**src/rtl/alarm_sched.sv**
```systemverilog
// Multi-channel alarm scheduler: per-channel compare/period/enable registers matched
// against the system microsecond stamp, with a pending mask, interrupt and a round-robin claim port.
module alarm_sched #(
  parameter int unsigned NR_CH = 4,
  parameter int unsigned XLEN  = 32
) (
  input  logic            clk,
  input  logic            rst,
  input  logic [XLEN-1:0] stamp,
  input  logic            stamp_tick,
  output logic            intr,
  input  logic            bus_req,
  input  logic            bus_wen,
  input  logic [XLEN-1:0] bus_addr,
  input  logic [XLEN-1:0] bus_dat_i,
  output logic [XLEN-1:0] bus_dat_o,
  output logic            bus_ready
);

  logic [XLEN-1:0] r_cmp    [4];
  logic [XLEN-1:0] r_period [4];
  logic [3:0]      r_en;
  logic [3:0]      r_pending;
  logic [1:0]      r_rr_ptr;
  logic [XLEN-1:0] r_dat_o;

  logic [3:0]      w_idx;
  logic            w_rd;
  logic            w_wr;
  logic [3:0]      w_fire;
  logic [XLEN-1:0] w_diff;
  logic            w_found;
  logic [1:0]      w_cand;
  logic [1:0]      w_claim_id;
  logic            w_claim;
  logic [XLEN-1:0] w_claim_word;
  logic [XLEN-1:0] w_rd_data;
  logic [3:0]      w_clr;
  logic [3:0]      w_pend_nxt;
  logic            w_unused;

  assign w_idx     = bus_addr[5:2];
  assign w_rd      = bus_req & ~bus_wen;
  assign w_wr      = bus_req & bus_wen;
  assign w_unused  = ^{bus_addr[XLEN-1:6], bus_addr[1:0]};
  assign bus_ready = 1'b1;
  assign bus_dat_o = r_dat_o;
  assign intr      = |r_pending;

  // Storage is always four channels wide; channels >= NR_CH are never written and stay 0.
  // Wrap-safe compare: sign bit of (stamp - CMP). A same-cycle write clearing EN suppresses the fire.
  always_comb begin
    w_fire = '0;
    w_diff = '0;
    for (int unsigned n = 0; n < 4; n++) begin
      w_diff    = stamp - r_cmp[n];
      w_fire[n] = stamp_tick && r_en[n] && !w_diff[XLEN-1] &&
                  !(w_wr && (w_idx == 4'(8 + n)) && !bus_dat_i[0]);
    end
  end

  // Round-robin search starting one past the last claimed channel.
  always_comb begin
    w_found    = 1'b0;
    w_claim_id = '0;
    w_cand     = '0;
    for (int unsigned k = 1; k <= NR_CH; k++) begin
      w_cand = 2'((32'(r_rr_ptr) + k) % NR_CH);
      if (!w_found && r_pending[w_cand]) begin
        w_found    = 1'b1;
        w_claim_id = w_cand;
      end
    end
  end

  assign w_claim = w_rd && (w_idx == 4'd13) && w_found;

  always_comb begin
    w_claim_word        = '0;
    w_claim_word[31]    = 1'b1;
    w_claim_word[1:0]   = w_claim_id;
    w_rd_data           = '0;
    case (w_idx)
      4'd0, 4'd1, 4'd2, 4'd3:   w_rd_data = r_cmp[w_idx[1:0]];
      4'd4, 4'd5, 4'd6, 4'd7:   w_rd_data = r_period[w_idx[1:0]];
      4'd8, 4'd9, 4'd10, 4'd11: w_rd_data = XLEN'(r_en[w_idx[1:0]]);
      4'd12:                    w_rd_data = XLEN'(r_pending);
      4'd13:                    w_rd_data = w_found ? w_claim_word : '0;
      default:                  w_rd_data = '0;
    endcase
  end

  // Fire is OR-ed in after clears so a coincident W1C or claim cannot drop a new event.
  always_comb begin
    w_clr = '0;
    if (w_wr && (w_idx == 4'd12)) w_clr = bus_dat_i[3:0];
    if (w_claim) w_clr[w_claim_id] = 1'b1;
    w_pend_nxt = (r_pending & ~w_clr) | w_fire;
  end

  always_ff @(posedge clk) begin
    if (!rst) begin
      for (int unsigned n = 0; n < 4; n++) begin
        r_cmp[n]    <= '0;
        r_period[n] <= '0;
      end
      r_en      <= '0;
      r_pending <= '0;
      r_rr_ptr  <= '0;
      r_dat_o   <= '0;
    end else begin
      for (int unsigned n = 0; n < 4; n++) begin
        if (n < NR_CH) begin
          if (w_wr && (w_idx == 4'(n)))
            r_cmp[n] <= bus_dat_i;
          else if (w_fire[n] && (r_period[n] != '0))
            r_cmp[n] <= r_cmp[n] + r_period[n];
          if (w_wr && (w_idx == 4'(4 + n)))
            r_period[n] <= bus_dat_i;
          if (w_wr && (w_idx == 4'(8 + n)))
            r_en[n] <= bus_dat_i[0];
          else if (w_fire[n] && (r_period[n] == '0))
            r_en[n] <= 1'b0;
        end
      end
      r_pending <= w_pend_nxt;
      if (w_claim) r_rr_ptr <= w_claim_id;
      r_dat_o <= w_rd ? w_rd_data : '0;
    end
  end

endmodule

```
**config.mk**
```make
export PLATFORM = asap7
export DESIGN_NAME = alarm_sched
export DESIGN_NICKNAME = d
export VERILOG_FILES = /design/src/rtl/alarm_sched.sv
export SDC_FILE = /design/constraint.sdc
export NUM_CORES = 1
export LEC_CHECK = 0
export ABC_CLOCK_PERIOD_IN_PS = 975
export BUFFER_PORTS_ARGS = -buffer_cell BUFx3_ASAP7_75t_R
export CAP_MARGIN = 20
export CELL_PAD_IN_SITES_DETAIL_PLACEMENT = 0
export CELL_PAD_IN_SITES_GLOBAL_PLACEMENT = 2
export CORE_UTILIZATION = 44
export CORNER = WC
export DETAILED_ROUTE_END_ITERATION = 8
export HOLD_SLACK_MARGIN = 10.0
export PLACE_DENSITY_LB_ADDON = 0.1
export REMOVE_ABC_BUFFERS = 1
export SYNTH_ARGS = -nofsm -noshare
export SYNTH_HDL_FRONTEND = slang
export SYNTH_SLANG_ARGS = --single-unit
export TNS_END_PERCENT = 100
```
**constraint.sdc**
```tcl
# times in ps, capacitances in fF
create_clock -name clk -period 975 [get_ports clk]
set_clock_uncertainty 5 [all_clocks]
set_input_delay 48.75 -clock clk [delete_from_list [all_inputs] [get_ports clk]]
set_output_delay 48.75 -clock clk [all_outputs]
set_load 0.5 [all_outputs]
```
==> run summary, run 1 <==
Pin count of the biggest net entering global routing: 69
CTS Root Cell: BUFx8
Tot GR Track Use: 0.145
Slew Limit Fails: 0
Mean Syn Cell Area: 0.118 um^2
Worst-Skew Late Latency: 140 ps
Final WS setup: 158 ps
Netlist cell types: 50
First DRT Iteration DRCs: 905
Synth Warn #: 1
Area Growth Syn to Fin: 3.76%
Residual DRC: 0
Filler cell count: 4740
Hold WS: 15.5 ps
CTS Buffer Depth: 3
Cells on worst reg2reg path: 10
Least-Margin Pin Slew: 296 ps
Status: finished, final reports clean
Seq/Total Area, Yosys: 0.219
Fin crit share: 0.838
RSZ-0062 raised after global routing: false
CTS sink cnt: 298
Critical Path AT: 926 ps
CTS tree: built
Critical Setup Path Class: flop to flop
Final hold violations: 0
Fin crit period: 817 ps
Number of detailed-route iterations in the first pass: 4
CTS buffer count: 22
# diodes: 0
Die Ht: 32.0 um
Total grt overflow: 0
Vias in the first global route: 27900
Reg clk slew, reported paths: 30 ps
Htree depth: 1
Critical path endpoint category: flop
Predominant post-synthesis flop cell: DFFHQNx1
Fin nets: 3430
Drt via density: 9.18
Critical Path Start: r_cmp[2][27]$_SDFFCE_PN0P_
IO buf count: 105
Setup WS pre-CTS: 177 ps
Ports: 135
Post-Syn Instances: 3364
Max Cap Viol: 0
Row count: 110
Ys async rst share: 0
Resized cells post-CTS: 0
Max VDD drop: 1.03 mV
Core area: 890 um^2
Hpwl dp: 9.47 mm
Critical path launch point type: flop
Initial core utilization: 0.446
Die area: 1030 um^2
Final WL: 13.0 mm
End point of the critical path: r_cmp[2][31]$_SDFFCE_PN0P_
HP Class: primary input to flop
Power Density: 1670 nW/um^2
Critical R2R Launch: r_cmp[2][27]$_SDFFCE_PN0P_
First-pass GRT wire length: 18.1 mm
Reg2Reg Setup Slack: 158 ps
Synth Register Bits: 298
Worst r2r dst: r_cmp[2][31]$_SDFFCE_PN0P_
Routed wire length per instance: 3.61 um
Post-route ant nets: 0
Die width: 32.0 um
CP max FO: 35
Critical path data required time: 1085 ps
Leakage: 5730 nW
Fmax: 1.22 GHz
Final Setup Violations: 0
Setup total negative slack: 0 ps
Vias post-DR: 33200
Synth Cell Area: 397 um^2
Max-slew headroom: 0.0746
Share of cells above drive strength 1: 0.396
Placer's final routability congestion estimate: 0.599
-- how the worst min path moves through the flow --
stage	start	endpoint	slack, ps	cells after the start
floorplan	bus_dat_i[28]	r_period[2][28]$_SDFFCE_PN0P_	54	2
global placement	bus_dat_i[22]	r_period[2][22]$_SDFFCE_PN0P_	98	2
detailed placement	bus_dat_i[0]	r_period[1][0]$_SDFFCE_PN0P_	98	2
CTS	bus_dat_i[7]	r_period[2][7]$_SDFFCE_PN0P_	10	4
global route	bus_dat_i[13]	r_period[0][13]$_SDFFCE_PN0P_	11	4
finish	bus_dat_i[23]	r_period[1][23]$_SDFFCE_PN0P_	16	4
-- critical path, stage by stage, from the launching register on --
cell and delay [ps]:
DFFHQNx1 123, XNOR2x2 74, OR5x1 87, NOR3x1 48, AND4x1 75, OAI21x1 31
AO21x1 45, NAND2x1 74, BUFx3 101, AO221x1 63, OA21x2 33
-- placed cells by master (no fill, tap or decap), types with 20 or more instances in the layout --
cell type,netlist,layout
NOR2x1,54,54
MAJx2,114,114
OR3x1,116,116
AO32x1,39,39
DFFHQNx1,298,298
BUFx3,19,110
OA211x2,207,207
BUFx16f,0,20
AND3x1,221,221
OAI21x1,33,33
XNOR2x2,155,155
AND4x1,67,67
AO22x1,62,62
AO222x2,28,28
AND2x2,102,102
OA21x2,116,116
XOR2x2,167,167
BUFx2,275,123
INVx1,340,338
AO221x1,64,64
OA22x2,24,24
OR2x2,96,96
AOI21x1,41,41
NAND2x1,272,272
AO21x1,287,287
OR4x1,34,34
-- cells in the mapped netlist (4+ instances only) --
cell type | number | share of area
OR5x1 | 8 | 0.0024
FAx1 | 4 | 0.0021
BUFx6f | 6 | 0.0022
DFFHQNx1 | 298 | 0.22
AOI211x1 | 5 | 0.0022
AOI21x1 | 41 | 0.012
AND5x1 | 17 | 0.0050
XOR2x2 | 167 | 0.067
AO21x1 | 287 | 0.063
BUFx2 | 275 | 0.051
OA31x2 | 8 | 0.0044
OA21x2 | 116 | 0.030
XNOR2x2 | 155 | 0.063
NAND3x1 | 6 | 0.0024
OA211x2 | 207 | 0.061
AO222x2 | 28 | 0.012
OR2x2 | 96 | 0.021
OAI21x1 | 33 | 0.0097
OAI22x1 | 14 | 0.0051
AO221x1 | 64 | 0.024
AND2x2 | 102 | 0.022
NOR3x1 | 12 | 0.0048
MAJx2 | 114 | 0.038
BUFx3 | 19 | 0.0042
AO32x1 | 39 | 0.011
NAND2x1 | 272 | 0.060
OA222x2 | 7 | 0.0031
OR3x1 | 116 | 0.026
AO22x1 | 62 | 0.020
NOR2x1 | 54 | 0.012
OR4x1 | 34 | 0.0087
AO211x2 | 7 | 0.0041
AND3x1 | 221 | 0.049
OA22x2 | 24 | 0.0088
AOI22x1 | 18 | 0.0066
INVx1 | 340 | 0.037
AND4x1 | 67 | 0.017
-- routing by layer --
metal  up-vias  track usage  wire length [um]
M1       11800            -                 -
M2       19100        0.343              5080
M3        2168        0.308              6530
M4         200       0.0240              1140
M5           2       0.0218               297
M6           0            0                 0
M7           -            0                 0
-- cells by family after synthesis --
group | Yosys count | share of synthesized area
other cells | 1 | 0.000110
buf+inv | 642 | 0.0949
compound gates | 971 | 0.283
simple gates | 1008 | 0.231
flops | 298 | 0.219
fa+ha+maj | 118 | 0.0397
xor+xnor | 326 | 0.132
-- report_power, final --
part	switching [mW]	total [mW]	internal [mW]
combinational	0.0532	0.103	0.0449
clock	0.119	0.289	0.170
sequential	0.00555	0.296	0.289
total	0.177	0.688	0.504
-- registers in the layout (all words and copies together) (netlist names) --
name,flops
r_period,128
bus_dat_o,32
r_rr_ptr,2
r_pending,4
r_en,4
r_cmp,128
-- final cells by class --
| cell class | instances | area (um^2) | share of cell area |
|---|---|---|---|
| tie cells | 1 | 0.0437 | 0.000106 |
| clock buffers | 37 | 10.0 | 0.0243 |
| flip-flops and latches | 298 | 86.9 | 0.211 |
| inverters | 340 | 14.9 | 0.0362 |
| well taps | 276 | 8.05 | 0.0195 |
| multi-input cells | 2423 | 272 | 0.661 |
| clock inverters | 3 | 0.219 | 0.000531 |
| repair buffers | 239 | 19.4 | 0.0472 |
-- per-stage QoR --
step	cell area, um^2	util	cells	total power [mW]
finish	412	0.463	3617	0.688
global route	412	0.463	3617	0.702
CTS	412	0.463	3617	0.688
detailed placement	394	0.443	3474	0.401
global placement	394	0.443	3474	0.401
floorplan	374	-	3062	0.362
-- repair_timing --
action,in CTS,in global routing
setup buffers,0,0
setup endpoints to repair,0,0
hold endpoints to repair,275,0
hold buffers,103,0
(Power assumes the default switching activity.)
==> run 2: changes to the inputs <==
--- a/config.mk
+++ b/config.mk
@@ -5,12 +5,12 @@
 export SDC_FILE = /design/constraint.sdc
 export NUM_CORES = 1
 export LEC_CHECK = 0
-export ABC_CLOCK_PERIOD_IN_PS = 975
+export ABC_CLOCK_PERIOD_IN_PS = 810
 export BUFFER_PORTS_ARGS = -buffer_cell BUFx3_ASAP7_75t_R
 export CAP_MARGIN = 20
 export CELL_PAD_IN_SITES_DETAIL_PLACEMENT = 0
 export CELL_PAD_IN_SITES_GLOBAL_PLACEMENT = 2
-export CORE_UTILIZATION = 44
+export CORE_UTILIZATION = 41
 export CORNER = WC
 export DETAILED_ROUTE_END_ITERATION = 8
 export HOLD_SLACK_MARGIN = 10.0
==> constraint.sdc (replaced) <==
# times in ps, capacitances in fF
create_clock -name clk -period 810 [get_ports clk]
set_clock_uncertainty 5 [all_clocks]
set_input_delay 40.5 -clock clk [delete_from_list [all_inputs] [get_ports clk]]
set_output_delay 40.5 -clock clk [all_outputs]
set_load 0.5 [all_outputs]
==> run 2 against run 1 <==
Compared with the run above: design area increased by 1.1%; maximum frequency is 10% higher; die area increased by 6.8%; power is 18% higher; largest power group unchanged.
==> run summary, run 2 (synthesized netlist as in run 1, its figures left out) <==
Commonest non-fill, non-tap cell in the layout: INVx1
Routed wire length per instance: 3.59 um
Ports: 135
Final hold violations: 0
Vias in the first global route: 28400
Placer's final routability congestion estimate: 0.609
Share of cells above drive strength 1: 0.408
Residual DRC: 0
Htree depth: 1
Number of detailed-route iterations in the first pass: 4
Row count: 114
Commonest non-fill, non-tap cells in the layout: INVx1, DFFHQNx1, AO21x1
M2 Track Usage GR: 0.320
First-pass GRT wire length: 18.5 mm
Max VDD drop: 1.49 mV
Post-route ant nets: 0
Critical path endpoint category: flop
Die width: 33.1 um
Final WL: 13.3 mm
Fin crit share: 0.916
Core area: 956 um^2
Fin crit period: 742 ps
Critical Path Start: r_cmp[0][10]$_SDFFCE_PN0P_
CTS Buffer Depth: 3
Max Cap Viol: 0
Tot GR Track Use: 0.138
Initial core utilization: 0.415
IO buf count: 105
Least-Margin Pin Slew: 283 ps
Critical Path AT: 868 ps
# hold bufs at CTS: 130
Die Ht: 33.1 um
Hold_sp: bus_dat_i[4]
Total grt overflow: 0
Critical R2R Launch: r_cmp[0][10]$_SDFFCE_PN0P_
RSZ-0062 raised after global routing: false
Resized cells post-CTS: 0
Die area: 1100 um^2
Busiest grt layer: M2
Max-slew headroom: 0.116
Fmax: 1.35 GHz
M3 usage: 0.299
Drt via density: 8.98
CTS buffer count: 22
Final Setup Violations: 0
Hpwl dp: 9.81 mm
CTS sink cnt: 298
Vias post-DR: 33100
Fin nets: 3495
Setup total negative slack: 0 ps
Critical path data required time: 935 ps
Post-CTS Setup Repair Bufs: 0
Reg clk slew, reported paths: 23 ps
Critical Setup Path Class: flop to flop
M4 Use GR: 0.0262
# diodes: 0
Power Density: 1950 nW/um^2
Leakage: 5820 nW
Status: finished, final reports clean
Worst-Skew Late Latency: 140 ps
Total power: 814 uW
Slew Limit Fails: 0
CP max FO: 30
CTS Root Cell: BUFx8
HP Class: primary input to flop
Pin count of the biggest net entering global routing: 75
Critical path launch point type: flop
Area Growth Syn to Fin: 4.91%
First DRT Iteration DRCs: 836
CTS tree: built
## run 2: cell count changes in the layout (fill, tap and decap cells not counted), sizes merged
cell	change
INV	+3
BUF	+62
## run 2: final cells by class
cell class | instances | area [um^2]
Multi-Input combinational cell | 2423 | 272
Fill cell | 5025 | 539
Tap cell | 286 | 8.34
Sequential cell | 298 | 86.9
Inverter | 340 | 14.9
Clock buffer | 34 | 9.08
Tie cell | 1 | 0.0437
Clock inverter | 6 | 0.569
Timing Repair Buffer | 304 | 24.3
## run 2: where the power goes
group	internal, mW	total, mW	switching (mW)
clock network	0.187	0.333	0.146
logic	0.0551	0.126	0.0660
registers	0.348	0.355	0.00587
total	0.590	0.814	0.218
## run 2: final timing paths
kind / end / slack [ps] / depth (start not counted)
worst max register to register: r_cmp[0][24]$_SDFFCE_PN0P_ / 68 / 9
worst max-delay path: r_cmp[0][24]$_SDFFCE_PN0P_ / 68 / 9
worst min-delay path: r_period[2][4]$_SDFFCE_PN0P_ / 15 / 4
worst min register to register: r_cmp[3][5]$_DFFE_PP_ / 112 / 1
## run 2: stage by stage
stage	hold WS (ps)	util	setup WS, ps	area, um^2	std cells
6_report	15.5	0.436	67.7	416	3692
4_1_cts	10.8	0.436	85.4	416	3692
2_1_floorplan	46.1	-	62.4	374	3062
5_1_grt	13.2	0.436	67.0	416	3692
3_3_place_gp	89.6	0.416	95.7	397	3522
3_5_place_dp	90.7	0.416	93.5	397	3522
## run 2: metal layers
layer	share of wire	wire (um)	vias to the layer above
M4	0.078	1030	176
M6	0	0	0
M5	0.022	298	0
M7	0	0	-
M3	0.50	6670	1953
M1	-	-	11900
M2	0.40	5260	19100
## run 2: worst max-delay path, cell delays in order, from the launching register on
cell and delay (ps):
DFFHQNx1 120, XOR2x2 60, OA211x2 58, AO221x1 50
AO221x1 55, OA211x2 63, OAI21x1 86, NAND2x2 100
AO33x2 94, AO211x2 38
==> run 3: changes to the inputs <==
--- a/config.mk
+++ b/config.mk
@@ -6,13 +6,13 @@
 export NUM_CORES = 1
 export LEC_CHECK = 0
 export ABC_CLOCK_PERIOD_IN_PS = 810
-export BUFFER_PORTS_ARGS = -buffer_cell BUFx3_ASAP7_75t_R
 export CAP_MARGIN = 20
 export CELL_PAD_IN_SITES_DETAIL_PLACEMENT = 0
 export CELL_PAD_IN_SITES_GLOBAL_PLACEMENT = 2
-export CORE_UTILIZATION = 41
+export CORE_UTILIZATION = 42
 export CORNER = WC
 export DETAILED_ROUTE_END_ITERATION = 8
+export DONT_BUFFER_PORTS = 1
 export HOLD_SLACK_MARGIN = 10.0
 export PLACE_DENSITY_LB_ADDON = 0.1
 export REMOVE_ABC_BUFFERS = 1
==> run 3 against run 2 <==
Compared with the run above: global-route usage increased by 0.90 points; setup slack improved by 13 ps; die area decreased by 2.2%; final cell count decreased by 0.38%; highest routed layer unchanged; clock power about the same; via count increased by 1.4%; largest cell class unchanged; first-iteration DRC count increased by 13%.
==> run summary, run 3 (synthesized netlist as in run 1, its figures left out) <==
Status: finished, final reports clean
Core area: 936 um^2
Setup WS pre-CTS: 100 ps
First-pass GRT wire length: 18.9 mm
HP Class: primary input to flop
Post-route cell area: 415 um^2
Filler cell count: 4916
FF+latch area: 86.9 um^2
Final WS setup: 80.9 ps
Share of cells above drive strength 1: 0.406
Area Growth Syn to Fin: 4.67%
Final WL: 13.8 mm
Hpwl dp: 9.72 mm
Max VDD drop: 1.18 mV
Commonest non-fill, non-tap cells in the layout: INVx1, DFFHQNx1, AO21x1
Number of detailed-route iterations in the first pass: 4
Cells on worst reg2reg path: 11
Final Util: 0.444
Vias in the first global route: 28200
Post-route ant nets: 0
Fmax: 1.37 GHz
Critical path endpoint category: flop
Max Cap Viol: 0
# diodes: 0
Reg clk slew, reported paths: 22 ps
Worst r2r dst: r_cmp[3][28]$_DFFE_PP_
Worst-Skew Late Latency: 141 ps
Initial core utilization: 0.424
Placer's final routability congestion estimate: 0.617
Pin count of the biggest net entering global routing: 138
CTS Root Cell: BUFx8
Leakage: 5780 nW
CTS buffer count: 22
Slowest cell on crit path: DFFHQNx1
CTS tree: built
Row count: 113
Die Ht: 32.7 um
Fin nets: 3486
Max incr delay on CP: 114 ps
Final hold violations: 0
Total grt overflow: 0
Commonest non-fill, non-tap cell in the layout: INVx1
CTS Buffer Depth: 3
Critical path launch point type: flop
Setup total negative slack: 0 ps
Dpl cell area: 389 um^2
Drt via density: 9.14
Area of the multi-input gates: 272 um^2
Vias post-DR: 33600
Htree depth: 1
Critical Setup Path Class: flop to flop
Critical path data required time: 914 ps
Ports: 135
Least-Margin Pin Slew: 277 ps
Fin crit period: 729 ps
Max-slew headroom: 0.134
Routed wire length per instance: 3.76 um
Critical Path AT: 833 ps
Worst-path cell chain: NOR2x1 -> FAx1 -> OAI22x1 -> OA211x2 -> OAI21x1 -> OA211x2 -> OA21x2 -> NOR2x1 -> OR5x1 -> OA33x2 -> OAI21x1
Slew Limit Fails: 0
Final Setup Violations: 0
Reg2Reg Setup Slack: 81 ps
IO buf count: 0
Power Density: 1940 nW/um^2
First DRT Iteration DRCs: 941
CP max FO: 7
Die width: 32.7 um
Hold path depth: 4
Endpoint, Worst Hold: r_period[3][12]$_SDFFCE_PN0P_
Residual DRC: 0
Die area: 1070 um^2
Hold_sp: bus_dat_i[12]
Fin crit share: 0.900
Critical R2R Launch: r_cmp[3][0]$_DFFE_PP_
Hold WS: 17.3 ps
RSZ-0062 raised after global routing: false
CTS sink cnt: 298
Tot GR Track Use: 0.147
-- run 3: how the worst max path moves through the flow --
stage,start,to,slack (ps)
after global placement,r_cmp[0][14]$_SDFFCE_PN0P_,r_cmp[0][24]$_SDFFCE_PN0P_,104
after detailed placement,r_cmp[0][4]$_SDFFCE_PN0P_,r_cmp[0][24]$_SDFFCE_PN0P_,100
after floorplan,bus_addr[2],r_cmp[2][16]$_SDFFCE_PN0P_,62
after global routing,r_cmp[3][0]$_DFFE_PP_,r_cmp[3][28]$_DFFE_PP_,66
final,r_cmp[3][0]$_DFFE_PP_,r_cmp[3][28]$_DFFE_PP_,81
after CTS,r_cmp[0][4]$_SDFFCE_PN0P_,r_cmp[0][24]$_SDFFCE_PN0P_,92
-- run 3: critical path, delay by kind of cell (launching register included) --
kind / cells / cell delay (ps)
AOI/OAI and AO/OA: 7 / 352
adders and majority gates: 1 / 83
DFF: 1 / 114
and+or+nand+nor: 3 / 140
-- run 3: final cells by class --
| cell class | instances | share of cell area |
|---|---|---|
| Clock buffer | 31 | 0.0214 |
| Multi-Input combinational cell | 2423 | 0.655 |
| Tie cell | 1 | 0.000105 |
| Timing Repair Buffer | 295 | 0.0563 |
| Tap cell | 283 | 0.0199 |
| Sequential cell | 298 | 0.209 |
| Clock inverter | 7 | 0.00189 |
| Inverter | 340 | 0.0359 |
-- run 3: timing repair --
item,in CTS,in global routing
hold buffers,206,5
endpoints found under the hold margin,298,20
setup buffers,0,0
-- run 3: per-layer routing --
| layer | part of all wire | GRT usage | vias to the layer above | wire length [um] |
|---|---|---|---|---|
| M4 | 0.092 | 0.0312 | 192 | 1270 |
| M1 | - | - | 11900 | - |
| M3 | 0.50 | 0.314 | 2196 | 6940 |
| M6 | 0 | 0 | 0 | 0 |
| M2 | 0.38 | 0.339 | 19300 | 5250 |
| M7 | 0 | 0 | - | 0 |
| M5 | 0.026 | 0.0253 | 0 | 358 |
-- run 3: power by group --
part	total (mW)	internal [mW]	switching [mW]
Clock	0.333	0.187	0.146
Sequential	0.354	0.348	0.00530
Combinational	0.119	0.0537	0.0602
-- run 3: metrics by stage --
stage | total power, mW | cells
6_report | 0.806 | 3678
5_1_grt | 0.822 | 3678
4_1_cts | 0.804 | 3671
3_5_place_dp | 0.458 | 3427
3_3_place_gp | 0.457 | 3427
2_1_floorplan | 0.435 | 3062
